File: config.mk
export PLATFORM = ihp-sg13g2
export DESIGN_NAME = map_scanner_flat
export DESIGN_NICKNAME = d
export VERILOG_FILES = /design/src/rtl/map_scanner_if.sv /design/src/rtl/map_scanner.sv /design/src/flat_wrapper.sv
export SDC_FILE = /design/constraint.sdc
export NUM_CORES = 1
export LEC_CHECK = 0
export BUFFER_PORTS_ARGS = -buffer_cell sg13g2_buf_1
export CELL_PAD_IN_SITES_DETAIL_PLACEMENT = 0
export CELL_PAD_IN_SITES_GLOBAL_PLACEMENT = 1
export CORE_MARGIN = 35
export CORE_UTILIZATION = 38
export DETAILED_ROUTE_END_ITERATION = 6
export GPL_TIMING_DRIVEN = 0
export PLACE_DENSITY_LB_ADDON = 0.25
export SLEW_MARGIN = 20
export SYNTH_ARGS = -nofsm -noshare
export SYNTH_HDL_FRONTEND = slang
export SYNTH_SLANG_ARGS = --single-unit
File: constraint.sdc
create_clock -name clk -period 1.35 [get_ports clk]
set_clock_uncertainty 0.15 [all_clocks]
set_input_delay 0.2025 -clock clk [delete_from_list [all_inputs] [get_ports clk]]
set_output_delay 0.2025 -clock clk [all_outputs]
set_load 0.005 [all_outputs]
File: src/rtl/map_scanner_if.sv
// Map-store lookup bus and tile output stream between map_scanner and its neighbours.
// The scanner drives the master side; the map store / tile consumer sit on the slave side.
interface map_scanner_if;
    logic [2:0]  map_y;
    logic [6:0]  map_x;
    logic [3:0]  map_r;
    logic [3:0]  map_g;
    logic [3:0]  map_b;
    logic [2:0]  map_state;
    logic        tile_valid;
    logic        tile_ready;
    logic [2:0]  tile_row;
    logic [4:0]  tile_col;
    logic [11:0] tile_rgb;
    logic [2:0]  tile_state;

    modport master (
        output map_y, map_x,
        input  map_r, map_g, map_b, map_state,
        output tile_valid,
        input  tile_ready,
        output tile_row, tile_col, tile_rgb, tile_state
    );

    modport slave (
        input  map_y, map_x,
        output map_r, map_g, map_b, map_state,
        input  tile_valid,
        output tile_ready,
        input  tile_row, tile_col, tile_rgb, tile_state
    );
endinterface

File: src/rtl/map_scanner.sv
// Scans a WIN_COLS x MAP_ROWS window of a wrapping tile map and streams one tile per cell.
// Optional macro MAP_SCANNER_SKIP_EMPTY_EN drops cells whose block state is 3'b000.
module map_scanner #(
    parameter int WIN_COLS = 16,
    parameter int MAP_ROWS = 5,
    parameter int MAP_COLS = 100
) (
    input  logic          clk,
    input  logic          rst,
    input  logic          start,
    input  logic [6:0]    scroll_x,
    output logic          busy,
    output logic          done,
    map_scanner_if.master bus
);
    localparam logic [2:0] LAST_ROW = 3'(MAP_ROWS - 1);
    localparam logic [4:0] LAST_COL = 5'(WIN_COLS - 1);
    localparam logic [6:0] LAST_X   = 7'(MAP_COLS - 1);
    localparam logic [6:0] COLS_W   = 7'(MAP_COLS);

    typedef enum logic [1:0] {IDLE, ISSUE, CAPTURE, HOLD} state_t;

    state_t      state_reg, state_next;
    logic [6:0]  base_reg;
    logic [2:0]  row_reg;
    logic [4:0]  col_reg;
    logic [6:0]  map_x_reg;
    logic [2:0]  map_y_reg;
    logic        busy_reg;
    logic        done_reg;
    logic        tile_valid_reg;
    logic [2:0]  tile_row_reg;
    logic [4:0]  tile_col_reg;
    logic [2:0]  tile_state_reg;
    logic [11:0] tile_rgb_w;

    logic        skip_cell;
    logic        last_cell;
    logic        accept_start;
    logic        capture_en;
    logic        handshake;
    logic        advance;
    logic        finish_scan;
    logic [6:0]  base_new;

    // Folding scroll_x once at start keeps map_x inside 0..MAP_COLS-1 for the whole scan.
    assign base_new  = (scroll_x < COLS_W) ? scroll_x : (scroll_x - COLS_W);
    assign last_cell = (row_reg == LAST_ROW) && (col_reg == LAST_COL);

`ifdef MAP_SCANNER_SKIP_EMPTY_EN
    assign skip_cell = (bus.map_state == 3'b000);
`else
    assign skip_cell = 1'b0;
`endif

    always_ff @(posedge clk) begin
        if (rst) begin
            state_reg <= IDLE;
        end else begin
            state_reg <= state_next;
        end
    end

    always_comb begin
        state_next = state_reg;
        case (state_reg)
            IDLE:    if (start) state_next = ISSUE;
            ISSUE:   state_next = CAPTURE;
            CAPTURE: begin
                if (skip_cell) begin
                    state_next = last_cell ? IDLE : ISSUE;
                end else begin
                    state_next = HOLD;
                end
            end
            HOLD:    if (bus.tile_ready) state_next = last_cell ? IDLE : ISSUE;
            default: state_next = IDLE;
        endcase
    end

    always_comb begin
        accept_start = 1'b0;
        capture_en   = 1'b0;
        handshake    = 1'b0;
        advance      = 1'b0;
        finish_scan  = 1'b0;
        case (state_reg)
            IDLE:    accept_start = start;
            CAPTURE: begin
                capture_en = !skip_cell;
                advance    = skip_cell;
            end
            HOLD: begin
                handshake = bus.tile_ready;
                advance   = bus.tile_ready;
            end
            default: ;
        endcase
        finish_scan = advance && last_cell;
    end

    // Counters and map address move only on an accepted start or an advance, so the
    // map address is stable across ISSUE/CAPTURE/HOLD of every tile.
    always_ff @(posedge clk) begin
        if (rst) begin
            base_reg  <= '0;
            row_reg   <= '0;
            col_reg   <= '0;
            map_x_reg <= '0;
            map_y_reg <= '0;
            busy_reg  <= 1'b0;
            done_reg  <= 1'b0;
        end else begin
            done_reg <= finish_scan;
            if (accept_start) begin
                base_reg  <= base_new;
                row_reg   <= '0;
                col_reg   <= '0;
                map_x_reg <= base_new;
                map_y_reg <= '0;
                busy_reg  <= 1'b1;
            end else if (advance) begin
                if (last_cell) begin
                    busy_reg <= 1'b0;
                end else if (col_reg == LAST_COL) begin
                    col_reg   <= '0;
                    row_reg   <= row_reg + 3'd1;
                    map_x_reg <= base_reg;
                    map_y_reg <= row_reg + 3'd1;
                end else begin
                    col_reg   <= col_reg + 5'd1;
                    map_x_reg <= (map_x_reg == LAST_X) ? 7'd0 : (map_x_reg + 7'd1);
                end
            end
        end
    end

    always_ff @(posedge clk) begin
        if (rst) begin
            tile_valid_reg <= 1'b0;
            tile_row_reg   <= '0;
            tile_col_reg   <= '0;
            tile_state_reg <= '0;
        end else if (capture_en) begin
            tile_valid_reg <= 1'b1;
            tile_row_reg   <= row_reg;
            tile_col_reg   <= col_reg;
            tile_state_reg <= bus.map_state;
        end else if (handshake) begin
            tile_valid_reg <= 1'b0;
        end
    end

    logic [3:0] chan_in [3];
    assign chan_in[0] = bus.map_r;
    assign chan_in[1] = bus.map_g;
    assign chan_in[2] = bus.map_b;

    // One capture register per colour channel; channel 0 (red) lands in the top nibble.
    generate
        for (genvar gi = 0; gi < 3; gi++) begin : g_chan
            logic [3:0] chan_reg;
            always_ff @(posedge clk) begin
                if (rst) begin
                    chan_reg <= '0;
                end else if (capture_en) begin
                    chan_reg <= chan_in[gi];
                end
            end
            assign tile_rgb_w[4*(2-gi) +: 4] = chan_reg;
        end
    endgenerate

    assign bus.map_x      = map_x_reg;
    assign bus.map_y      = map_y_reg;
    assign bus.tile_valid = tile_valid_reg;
    assign bus.tile_row   = tile_row_reg;
    assign bus.tile_col   = tile_col_reg;
    assign bus.tile_rgb   = tile_rgb_w;
    assign bus.tile_state = tile_state_reg;
    assign busy           = busy_reg;
    assign done           = done_reg;
endmodule

File: src/flat_wrapper.sv
// flat-port wrapper written by rule: the top's interface ports become plain ports
module map_scanner_flat 
#(
    parameter int WIN_COLS = 16,
    parameter int MAP_ROWS = 5,
    parameter int MAP_COLS = 100
)
  (clk, rst, start, scroll_x, busy, done, bus_map_y, bus_map_x, bus_map_r, bus_map_g, bus_map_b, bus_map_state, bus_tile_valid, bus_tile_ready, bus_tile_row, bus_tile_col, bus_tile_rgb, bus_tile_state);
  map_scanner_if bus_i ();
  input  logic clk;
  input  logic rst;
  input  logic start;
  input  logic [6:0] scroll_x;
  output logic busy;
  output logic done;
  output wire logic [$bits(bus_i.map_y)-1:0] bus_map_y;
  output wire logic [$bits(bus_i.map_x)-1:0] bus_map_x;
  input wire logic [$bits(bus_i.map_r)-1:0] bus_map_r;
  input wire logic [$bits(bus_i.map_g)-1:0] bus_map_g;
  input wire logic [$bits(bus_i.map_b)-1:0] bus_map_b;
  input wire logic [$bits(bus_i.map_state)-1:0] bus_map_state;
  output wire logic [$bits(bus_i.tile_valid)-1:0] bus_tile_valid;
  input wire logic [$bits(bus_i.tile_ready)-1:0] bus_tile_ready;
  output wire logic [$bits(bus_i.tile_row)-1:0] bus_tile_row;
  output wire logic [$bits(bus_i.tile_col)-1:0] bus_tile_col;
  output wire logic [$bits(bus_i.tile_rgb)-1:0] bus_tile_rgb;
  output wire logic [$bits(bus_i.tile_state)-1:0] bus_tile_state;
  assign bus_map_y = bus_i.map_y;
  assign bus_map_x = bus_i.map_x;
  assign bus_i.map_r = bus_map_r;
  assign bus_i.map_g = bus_map_g;
  assign bus_i.map_b = bus_map_b;
  assign bus_i.map_state = bus_map_state;
  assign bus_tile_valid = bus_i.tile_valid;
  assign bus_i.tile_ready = bus_tile_ready;
  assign bus_tile_row = bus_i.tile_row;
  assign bus_tile_col = bus_i.tile_col;
  assign bus_tile_rgb = bus_i.tile_rgb;
  assign bus_tile_state = bus_i.tile_state;
  map_scanner #(.WIN_COLS(WIN_COLS), .MAP_ROWS(MAP_ROWS), .MAP_COLS(MAP_COLS)) u_core (.clk(clk), .rst(rst), .start(start), .scroll_x(scroll_x), .busy(busy), .done(done), .bus(bus_i));
endmodule
==> metrics.csv, run 1 <==
stage;metric;value;unit
global_routing;grt_max_degree;9;
routing;dr.pass1.iters;4;
worst_setup_path;crit_family;simple AND/OR/NAND/NOR gates;
cts;htree_levels;3;
worst_setup_path;regToRegStartpoint;u_core.bus.map_x[0]$_SDFFE_PP0P_;
pwr;ir_drop;4.43;mV
floorplanning;rows;28;
cts;cts_tree;done;
floorplanning;core-area;11500;um^2
worst_setup_path;crit_type;flop to flop;
layout;syn_to_final_growth;35.2;%
outcome;failed_checks;negative setup slack;
place;io_buffer_count;60;
place;gp_congestion;0.519;
layout;largest_reg_flops;12;
sta;finalSetupViolCount;1;
routing;drt_wl_total;10.8;mm
worst_setup_path;max_stage_delay;0.21;ns
pwr;powerDensity;495;nW/um^2
routing;drc;0;
outcome;outcome;complete, but fails checks;
routing;vias_per_cell;5.20;
min_path;holdCritStartpoint;scroll_x[1];
routing;wl_metal3;4.61;mm
worst_setup_path;cp-startpoint;u_core.bus.map_x[0]$_SDFFE_PP0P_;
sta;finalCriticalPeriod;1.36;ns
routing;wl_metal4;104;um
global_routing;grt_pass1_wl;16.3;mm
cts;clock-sinks;50;
layout;drive_gt1_share;8.68;%
sta;slew_headroom;92.2;%
sta;hold_viol_final;0;
sta;drv_fanout;0;
worst_setup_path;cp-end-kind;flop;
global_routing;metal3_usage;7.14;%
sta;finalMaxSlewViolations;0;
global_routing;gr-usage-all-layers;4.60;%
floorplanning;fp.dieArea;32000;um^2
sta;setup_tns;-0.00626;ns
global_routing;antenna_found_initial;0;
yosys;ys_types;31;
worst_setup_path;cp_slowest_cell;and3_1;
cts;insertion_delay;0.23;ns
global_routing;use_metal4;0.0279;%
cts;cts_buffer_depth;2;
cts;cts_root_buf;buf_4;
place;pre_cts_ws;-0.201;ns
layout;n_fill_cell;708;
worst_setup_path;worstPathRequired;1.32;ns
worst_setup_path;path_max_fanout;8;
sta;period_share;100;%
worst_setup_path;critPathLaunchType;flop;
global_routing;busiest_layer;Metal2;
layout;fin_util;53.2;%
worst_setup_path;crit_arrival;1.32;ns
global_routing;grt_remaining_overflow;0;
pwr;leakagePower;352;nW
routing;wl_per_cell;23.5;um
cts;cts_made_buffers;9;
floorplanning;die_y;179;um
min_path;hold_path.class;input pin to flop;
floorplanning;well_tap_count;0;
global_routing;grt_pass1_vias;2406;
yosys;synthCells;280;
global_routing;grt.metal2_usage;11.7;%
layout;antenna_cells;0;
routing;via_count;2399;
yosys;yosysWarnings;1;
cts;clk_pin_slew;0.05;ns
sta;worst_slew_pin_slew;0.195;ns
sta;max_freq;0.737;GHz
floorplanning;initial_utilization;39.3;%
worst_setup_path;path_cells;buf_1 -> and3_1 -> nand4_1 -> and2_1 -> o21ai_1 -> a21oi_1;
routing;drt-metal2-wl;6.13;mm
yosys;ys_seq_area_share;54.3;%
yosys;synth-seq-cells;50;
routing;antenna_left;0;
worst_setup_path;crit_buf_inv;1;
place;hpwl;8.42;mm
sta;fin_ws;-0.00626;ns
yosys;syn_area;4510;um^2
routing;first_iter_violations;74;
floorplanning;io_pins;62;
sta;rsz0062_at_grt;true;
floorplanning;die_x;179;um
yosys;synth_area_per_cell;16.1;um^2
layout;fin_nets;483;
run;max_cap_violations;0;
-- Yosys cell counts --
cell / n / area, um^2
buf_1: 13 / 94.3
and4_1: 2 / 29.0
inv_1: 10 / 54.4
nand3b_1: 2 / 25.4
a22oi_1: 6 / 65.1
tiehi: 1 / 7.26
a21oi_2: 1 / 14.5
or4_1: 1 / 14.5
buf_2: 1 / 9.07
nor2_1: 20 / 145
nor4_1: 1 / 10.9
a21o_1: 2 / 25.4
and2_1: 3 / 27.2
xnor2_1: 7 / 102
nor4_2: 1 / 21.8
a21oi_1: 38 / 345
o21ai_1: 17 / 154
buf_4: 1 / 14.5
nor2_2: 2 / 21.8
dfrbpq_1: 50 / 2450
nand3_1: 7 / 63.5
nand2_1: 60 / 435
nor3_1: 7 / 63.5
and3_1: 3 / 38.1
a221oi_1: 5 / 72.6
nand2b_1: 3 / 27.2
or2_1: 2 / 18.1
nand2_2: 1 / 10.9
nor2b_1: 3 / 27.2
nand4_1: 5 / 54.4
xor2_1: 5 / 72.6
-- where the power goes --
part           switching (mW)  total [mW]  internal (mW)
logic                   0.173       0.306          0.133
clock network           0.348       0.608          0.260
registers              0.0306        2.11           2.08
total                   0.551        3.02           2.47
-- cell type report --
cell class,instances,area (um^2),area share (%)
flip-flops and latches,50,2460,40.3
repair buffers,117,1030,16.9
clock buffers,9,131,2.14
inverters,10,54.4,0.892
multi-input cells,204,1910,31.3
clock inverters,6,32.7,0.535
tie cells,50,363,5.95
plain buffers,15,118,1.93
-- what timing repair did --
action	4_1_cts	5_1_grt
pin swaps	12	17
resized for setup	11	13
hold endpoints to repair	16	0
endpoints found under the setup margin	32	30
setup buffers	10	17
hold buffers	16	0
-- logic make-up after synthesis --
logic type             after synthesis  share of synthesized area (%)
AO/OA/AOI/OAI                       69                           15.0
other                                1                          0.161
XOR/XNOR                            12                           3.86
buffers and inverters               25                           3.82
flip-flops                          50                           54.3
AND/OR/NAND/NOR                    123                           22.9
-- through the flow --
stage	cells	cell area [um^2]	hold WS (ns)	total power [mW]
floorplan	329	4870	0.121	2.28
global placement	389	5310	0.133	2.38
detailed placement	403	5410	0.137	2.40
CTS	444	5940	0.00152	3.03
global route	461	6100	0.00262	3.14
finish	461	6100	0.0162	3.02
-- layout by cell type, fill, tap and decap left out --
cell           count
buf_2             11
nand2b_1           3
and2_1             3
nand3_1            7
a21oi_2            1
or2_1              2
or4_1              1
a221oi_1           5
nor4_1             1
nor2_1            19
a22oi_1            6
a21oi_1           38
xnor2_1            7
nand3b_1           2
nor4_2             1
nor2b_1            2
dfrbpq_2           6
xor2_1             5
dfrbpq_1          44
buf_4             13
nor2_2             3
o21ai_1           17
a21o_1             2
nor3_1             5
and4_1             2
buf_1            101
inv_1             16
nand4_1            5
nand2_2            2
tiehi             50
nor3_2             2
dlygate4sd3_1     16
nor2b_2            1
and3_1             3
nand2_1           59
-- worst reg2reg max path: cells and delay by family (launching register included) --
family | cells | stage delay, ns
simple gates | 3 | 0.49
compound gates | 2 | 0.21
flops | 1 | 0.20
buf+inv | 1 | 0.19
-- final timing paths --
kind	cells after the start	to	slack (ns)
worst min register to register	2	u_core.bus.tile_row[1]$_SDFFE_PP0P_	0.15
worst max-delay path	6	u_core.bus.map_x[6]$_SDFFE_PP0P_	-0.006
worst max register to register	6	u_core.bus.map_x[6]$_SDFFE_PP0P_	-0.006
worst min-delay path	3	u_core.bus.map_x[1]$_SDFFE_PP0P_	0.02
-- per-layer routing --
layer	share of wire (%)	up-vias
Metal4	0.96	0
Metal1	-	1302
Metal5	0	-
Metal2	57	1075
Metal3	43	22
No activity file was read; power rests on OpenSTA's default activity.
==> run 2: changes to the inputs <==
Settings changed: ABC_CLOCK_PERIOD_IN_PS from default to 1610, CORE_UTILIZATION 38 to 46.
Clock period 1.35 ns to 1.61 ns, I/O delays scaled along.
==> run 2 against run 1 <==
The flow now finishes without violations. Via count shrank 7.5%. Combinational power shrank 30%. Largest power group unchanged. Cell count shrank 8.7%. Total power shrank 18%. Sequential power shrank 16%.
==> metrics.csv, run 2 (synthesis gave the netlist of run 1 again) <==
stage;metric;value;unit;change
sta;period_share;94.4;%;was 100%
pwr;swShare;17.5;%;was 18.2%
sta;setup_tns;0;ns;was -0.00626 ns
pwr;switchingPower;0.432;mW;was 0.551 mW
worst_setup_path;crit_buf_inv;4;;was 1
global_routing;grt_pass1_wl;15.5;mm;was 16.3 mm
sta;finalCriticalPeriod;1.52;ns;was 1.36 ns
worst_setup_path;crit_family;buffers and inverters;;was simple AND/OR/NAND/NOR gates
place;postPlaceCellArea;5410;um^2;unchanged
floorplanning;initial_utilization;48.3;%;was 39.3%
pwr;comb_power_share;8.6;%;was 10.1%
pwr;clkPwrFrac;19.8;%;was 20.1%
floorplanning;core-area;9340;um^2;was 11500 um^2
floorplanning;fp.dieArea;28600;um^2;was 32000 um^2
cts;insertion_delay;0.23;ns;about the same
cts;cts_made_buffers;9;;unchanged
routing;vias_per_cell;5.27;;was 5.20
place;hpwl;8.16;mm;was 8.42 mm
routing;via_count;2218;;was 2399
min_path;hold_path.class;input pin to flop;;unchanged
global_routing;gr-usage-all-layers;4.78;%;was 4.60%
pwr;p_int;2.04;mW;was 2.47 mW
layout;fin_nets;443;;was 483
outcome;outcome;completed;;was complete, but fails checks
pwr;power.total;2.47;mW;was 3.02 mW
layout;final_common_cell;buf_1;;unchanged
global_routing;grt_pass1_vias;2365;;was 2406
global_routing;grt_max_degree;9;;unchanged
cts;ctsHoldBuffers;0;;was 16
place;io_buffer_count;60;;unchanged
worst_setup_path;crit_type;flop to flop;;unchanged
routing;drc;0;;unchanged
layout;largest_reg_flops;12;;unchanged
global_routing;antenna_found_initial;0;;unchanged
routing;drt_wl_total;9.88;mm;was 10.8 mm
pwr;powerDensity;442;nW/um^2;was 495 nW/um^2
sta;max_freq;0.658;GHz;was 0.737 GHz
sta;hold_viol_final;0;;unchanged
sta;finalSetupViolCount;0;;was 1
layout;final_cell_mix;89 x buf_1, 60 x nand2_1, 50 x dfrbpq_1, 50 x tiehi, 38 x a21oi_1;;was 101 x buf_1, 59 x nand2_1, 50 x tiehi
routing;antenna_left;0;;unchanged
floorplanning;io_pins;62;;unchanged
cts;cts_root_buf;buf_4;;unchanged
worst_setup_path;path_max_fanout;8;;unchanged
floorplanning;die_y;169;um;was 179 um
cts;htree_levels;3;;unchanged
sta;worst_slew_pin_slew;0.296;ns;was 0.195 ns
floorplanning;rows;25;;was 28
sta;drv_fanout;0;;unchanged
sta;finalMaxSlewViolations;0;;unchanged
floorplanning;die_x;169;um;was 179 um
cts;cts_tree;done;;unchanged
worst_setup_path;critPathLaunchType;flop;;unchanged
routing;first_iter_violations;101;;was 74
worst_setup_path;path_cells;buf_2 -> buf_1 -> and3_1 -> buf_4 -> buf_1 -> nand2_2 -> a221oi_1 -> a221oi_1;;was buf_1 -> and3_1 -> nand4_1 -> and2_1 -> o21ai_1 -> a21oi_1
place;gp_congestion;0.511;;was 0.519
worst_setup_path;cp-startpoint;u_core.state_reg[1]$_SDFFE_PP0P_;;was u_core.bus.map_x[0]$_SDFFE_PP0P_
routing;dr.pass1.iters;4;;unchanged
worst_setup_path;max_stage_delay;0.19;ns;was 0.21 ns
layout;postLayoutCellArea;5600;um^2;was 6100 um^2
cts;cts_buffer_depth;2;;unchanged
pwr;leakagePower;246;nW;was 352 nW
routing;wl_per_cell;23.5;um;about the same
worst_setup_path;worstPathRequired;1.56;ns;was 1.32 ns
pwr;ir_drop;3.05;mV;was 4.43 mV
cts;clock-sinks;50;;unchanged
worst_setup_path;cp-end-kind;flop;;unchanged
sta;slew_headroom;88.2;%;was 92.2%
layout;drive_gt1_share;4.28;%;was 8.68%
layout;syn_to_final_growth;24.0;%;was 35.2%
global_routing;grt_remaining_overflow;0;;unchanged
pwr;seqPwrFrac;71.5;%;was 69.8%
min_path;holdCritStartpoint;bus_map_r[1];;was scroll_x[1]
floorplanning;well_tap_count;0;;unchanged
cts;clk_pin_slew;0.05;ns;about the same
layout;antenna_cells;0;;unchanged
worst_setup_path;crit_arrival;1.47;ns;was 1.32 ns
run;max_cap_violations;0;;unchanged
worst_setup_path;regToRegStartpoint;u_core.state_reg[1]$_SDFFE_PP0P_;;was u_core.bus.map_x[0]$_SDFFE_PP0P_
worst_setup_path;cp_slowest_cell;a221oi_1;;was and3_1
sta;rsz0062_at_grt;false;;was true
run 2: cell count changes in the layout (fill, tap and decap cells not counted), moves of 2 or more:
cell	change
nor3_1	+2
dfrbpq_1	+6
buf_2	-9
buf_1	-12
dlygate4sd3_1	-16
dfrbpq_2	-6
buf_4	-3
nor3_2	-2
run 2: layer usage:
layer   wire, um  GRT usage (%)  share of wire, %  vias to the layer above
Metal5         0              0                 0                        -
Metal4       142              0               1.4                        0
Metal3      4400           7.78                45                       26
Metal2      5330           11.7                54                      963
Metal1         -              -                 -                     1229
run 2: layout make-up:
| cell class | count | area, um^2 |
|---|---|---|
| Fill cell | 543 | 3750 |
| Timing Repair Buffer | 77 | 561 |
| Buffer | 15 | 118 |
| Multi-Input combinational cell | 204 | 1890 |
| Clock buffer | 9 | 131 |
| Tie cell | 50 | 363 |
| Clock inverter | 6 | 32.7 |
| Inverter | 10 | 54.4 |
| Sequential cell | 50 | 2450 |
run 2: worst min-delay path, stage by stage:
cell and delay [ns]:
buf_1 0.05, nand2_1 0.03, a21oi_1 0.05
run 2: what timing repair did:
item / CTS / global route
setup buffers: 0 / 3
endpoints found under the setup margin: 0 / 2
endpoints found under the hold margin: 0 / 0
resized for setup: 0 / 1
run 2: final timing paths:
check	cells after the start	end	slack, ns
max reg2reg	8	u_core.bus.map_x[5]$_SDFFE_PP0P_	0.09
min reg2reg	2	u_core.g_chan[0].chan_reg[3]$_SDFFE_PP0P_	0.15
min	3	u_core.g_chan[0].chan_reg[1]$_SDFFE_PP0P_	0.02
max	8	u_core.bus.map_x[5]$_SDFFE_PP0P_	0.09
run 2: power by group through the flow:
stage               Clock [mW]  Sequential [mW]  Combinational [mW]
floorplan                    0             1.79               0.124
global placement             0             1.80               0.197
detailed placement           0             1.79               0.216
CTS                      0.514             1.77               0.217
global route             0.559             1.77               0.246
finish                   0.490             1.77               0.213
run 2: through the flow:
step           util, %  cells  hold slack [ns]  worst slack [ns]
2_1_floorplan        -    329            0.121             0.320
3_3_place_gp      56.8    389            0.133            0.0956
3_5_place_dp      57.9    403            0.137            0.0942
4_1_cts           59.6    418           0.0112            0.0680
5_1_grt           59.9    421         0.000222            0.0296
6_report          59.9    421           0.0240            0.0898
==> run 3: changes to the inputs <==
Settings changed: CORE_ASPECT_RATIO from default to 1.1.
==> run 3 against run 2 <==
Utilization grew 0.83 points. Fmax increased by 2.7%. Largest power group unchanged. Total power increased by 0.51%. Wire length increased by 2.3%. Cell area up 0.32%. Cell count increased by 0.71%. First-iteration DRC count rose by 59%. Sequential share of layout area decreased by 0.14 points.
==> metrics.csv, run 3 (synthesis gave the netlist of run 1 again) <==
stage;metric;value;unit;change
layout;multi_input_area;1890;um^2;about the same
floorplanning;rows;26;;was 25
pwr;comb_power_share;8.7;%;was 8.6%
place;io_buffer_count;60;;unchanged
layout;fin_util;60.7;%;was 59.9%
cts;cts_setup_buffers;0;;unchanged
sta;finalMaxSlewViolations;0;;unchanged
global_routing;grt_max_degree;9;;unchanged
floorplanning;io_pins;62;;unchanged
place;hpwl;8.24;mm;was 8.16 mm
layout;final_cell_mix;92 x buf_1, 60 x nand2_1, 50 x dfrbpq_1, 50 x tiehi, 38 x a21oi_1;;was 89 x buf_1, 60 x nand2_1, 50 x dfrbpq_1, 50 x tiehi, 38 x a21oi_1
pwr;powerDensity;443;nW/um^2;was 442 nW/um^2
worst_setup_path;crit_type;flop to flop;;unchanged
min_path;holdCritStartpoint;bus_map_r[1];;unchanged
routing;first_iter_violations;161;;was 101
cts;cts_made_buffers;9;;unchanged
place;pre_cts_ws;0.0743;ns;was 0.0942 ns
run;max_cap_violations;0;;unchanged
cts;ctsResizeCount;0;;unchanged
layout;fin_nets;446;;was 443
worst_setup_path;max_stage_delay;0.18;ns;was 0.19 ns
layout;drive_gt1_share;4.01;%;was 4.28%
pwr;ir_drop;4.31;mV;was 3.05 mV
sta;slew_headroom;89.8;%;was 88.2%
place;placed_cells;403;;unchanged
floorplanning;die_y;174;um;was 169 um
worst_setup_path;worstPathRequired;1.57;ns;was 1.56 ns
global_routing;antenna_found_initial;0;;unchanged
worst_setup_path;worstReg2RegEnd;u_core.bus.map_x[5]$_SDFFE_PP0P_;;unchanged
global_routing;gr-usage-all-layers;4.77;%;was 4.78%
pwr;switchingPower;0.445;mW;was 0.432 mW
sta;fin_ws;0.130;ns;was 0.0898 ns
layout;antenna_cells;0;;unchanged
cts;cts_buffer_depth;2;;unchanged
place;gp_congestion;0.519;;was 0.511
worst_setup_path;cp-startpoint;u_core.state_reg[1]$_SDFFE_PP0P_;;unchanged
worst_setup_path;path_max_fanout;8;;unchanged
layout;largest_reg_flops;12;;unchanged
layout;syn_to_final_growth;24.4;%;was 24.0%
sta;hold_viol_final;0;;unchanged
cts;cts_root_buf;buf_4;;unchanged
worst_setup_path;critPathLaunchType;flop;;unchanged
layout;n_fill_cell;559;;was 543
routing;drt_wl_total;10.1;mm;was 9.88 mm
sta;finalSetupViolCount;0;;unchanged
pwr;leakagePower;234;nW;was 246 nW
layout;final_common_cell;buf_1;;unchanged
outcome;outcome;completed;;unchanged
pwr;swShare;17.9;%;was 17.5%
sta;setup_tns;0;ns;unchanged
global_routing;grt_pass1_wl;15.3;mm;was 15.5 mm
floorplanning;fp.dieArea;28600;um^2;about the same
cts;clock-sinks;50;;unchanged
routing;drc;0;;unchanged
cts;cts_tree;done;;unchanged
routing;wl_per_cell;23.8;um;was 23.5 um
worst_setup_path;cp-end-kind;flop;;unchanged
layout;regArea;2450;um^2;unchanged
sta;period_share;91.9;%;was 94.4%
floorplanning;well_tap_count;0;;unchanged
worst_setup_path;crit_arrival;1.44;ns;was 1.47 ns
routing;antenna_left;0;;unchanged
routing;wl_metal4;217;um;was 142 um
routing;vias_per_cell;5.29;;was 5.27
pwr;seqPwrFrac;71.1;%;was 71.5%
worst_setup_path;ff2ff_setup_slack;0.13;ns;was 0.09 ns
floorplanning;die_x;164;um;was 169 um
layout;final-instance-count-excl-fill;424;;was 421
min_path;hold_path.class;input pin to flop;;unchanged
sta;worst_slew_pin_slew;0.255;ns;was 0.296 ns
sta;max_freq;0.676;GHz;was 0.658 GHz
pwr;p_int;2.04;mW;about the same
sta;rsz0062_at_grt;false;;unchanged
min_path;hold_path_depth;3;;unchanged
floorplanning;core-area;9250;um^2;was 9340 um^2
sta;drv_fanout;0;;unchanged
floorplanning;initial_utilization;48.8;%;was 48.3%
worst_setup_path;reg2reg_depth;8;;unchanged
pwr;clkPwrFrac;20.2;%;was 19.8%
global_routing;grt_pass1_vias;2273;;was 2365
global_routing;grt_remaining_overflow;0;;unchanged
worst_setup_path;path_cells;buf_2 -> buf_1 -> and3_1 -> buf_4 -> buf_1 -> nand2_2 -> a221oi_1 -> a221oi_1;;unchanged
routing;wl_metal3;4.27;mm;was 4.40 mm
cts;ctsHoldBuffers;0;;unchanged
worst_setup_path;cp_slowest_cell;dfrbpq_1;;was a221oi_1
routing;via_count;2242;;was 2218
cts;insertion_delay;0.24;ns;was 0.23 ns
cts;htree_levels;3;;unchanged
routing;drt-metal2-wl;5.61;mm;was 5.33 mm
routing;dr.pass1.iters;5;;was 4
worst_setup_path;regToRegStartpoint;u_core.state_reg[1]$_SDFFE_PP0P_;;unchanged
cts;clk_pin_slew;0.06;ns;was 0.05 ns
min_path;min_to;u_core.g_chan[0].chan_reg[1]$_SDFFE_PP0P_;;unchanged
sta;finalCriticalPeriod;1.48;ns;was 1.52 ns
[run 3: power groups by stage]
stage | Clock (mW) | Combinational (mW) | Sequential [mW]
floorplan | 0 | 0.124 | 1.79
global placement | 0 | 0.197 | 1.79
detailed placement | 0 | 0.215 | 1.79
CTS | 0.515 | 0.218 | 1.77
global route | 0.559 | 0.247 | 1.77
finish | 0.502 | 0.215 | 1.77
[run 3: cell type report]
class	instances	share of cell area, %
Tie cell	50	6.46
Timing Repair Buffer	80	10.4
Sequential cell	50	43.6
Inverter	10	0.969
Clock inverter	6	0.582
Buffer	15	2.10
Clock buffer	9	2.33
Multi-Input combinational cell	204	33.6
[run 3: critical path: cells and delay by family, from the launching register on]
family	cells	cell delay [ns]
buffers and inverters	4	0.49
AO/OA/AOI/OAI	2	0.26
flip-flops	1	0.18
AND/OR/NAND/NOR	2	0.27
[run 3: metal layers]
metal / vias to the layer above / part of all wire (%) / global-route usage, %
Metal5: - / 0 / 0
Metal4: 0 / 2.1 / 0
Metal3: 35 / 42 / 7.25
Metal2: 974 / 56 / 12.3
Metal1: 1233 / - / -
[run 3: worst max path at each step]
stage	slack [ns]	to	cells past startpoint
floorplan	0.32	u_core.bus.map_x[1]$_SDFFE_PP0P_	5
global route	0.03	u_core.bus.map_x[1]$_SDFFE_PP0P_	8
finish	0.13	u_core.bus.map_x[5]$_SDFFE_PP0P_	8
CTS	0.05	u_core.bus.map_x[1]$_SDFFE_PP0P_	5
global placement	0.06	u_core.bus.map_x[1]$_SDFFE_PP0P_	5
detailed placement	0.07	u_core.bus.map_x[1]$_SDFFE_PP0P_	5
[run 3: per-stage QoR]
stage | area (um^2) | power (mW) | hold WS, ns
after floorplan | 4870 | 1.91 | 0.121
after global placement | 5310 | 1.99 | 0.134
after detailed placement | 5410 | 2.01 | 0.136
after CTS | 5570 | 2.50 | 0.00794
after global routing | 5620 | 2.57 | 0.00255
final | 5620 | 2.49 | 0.0183
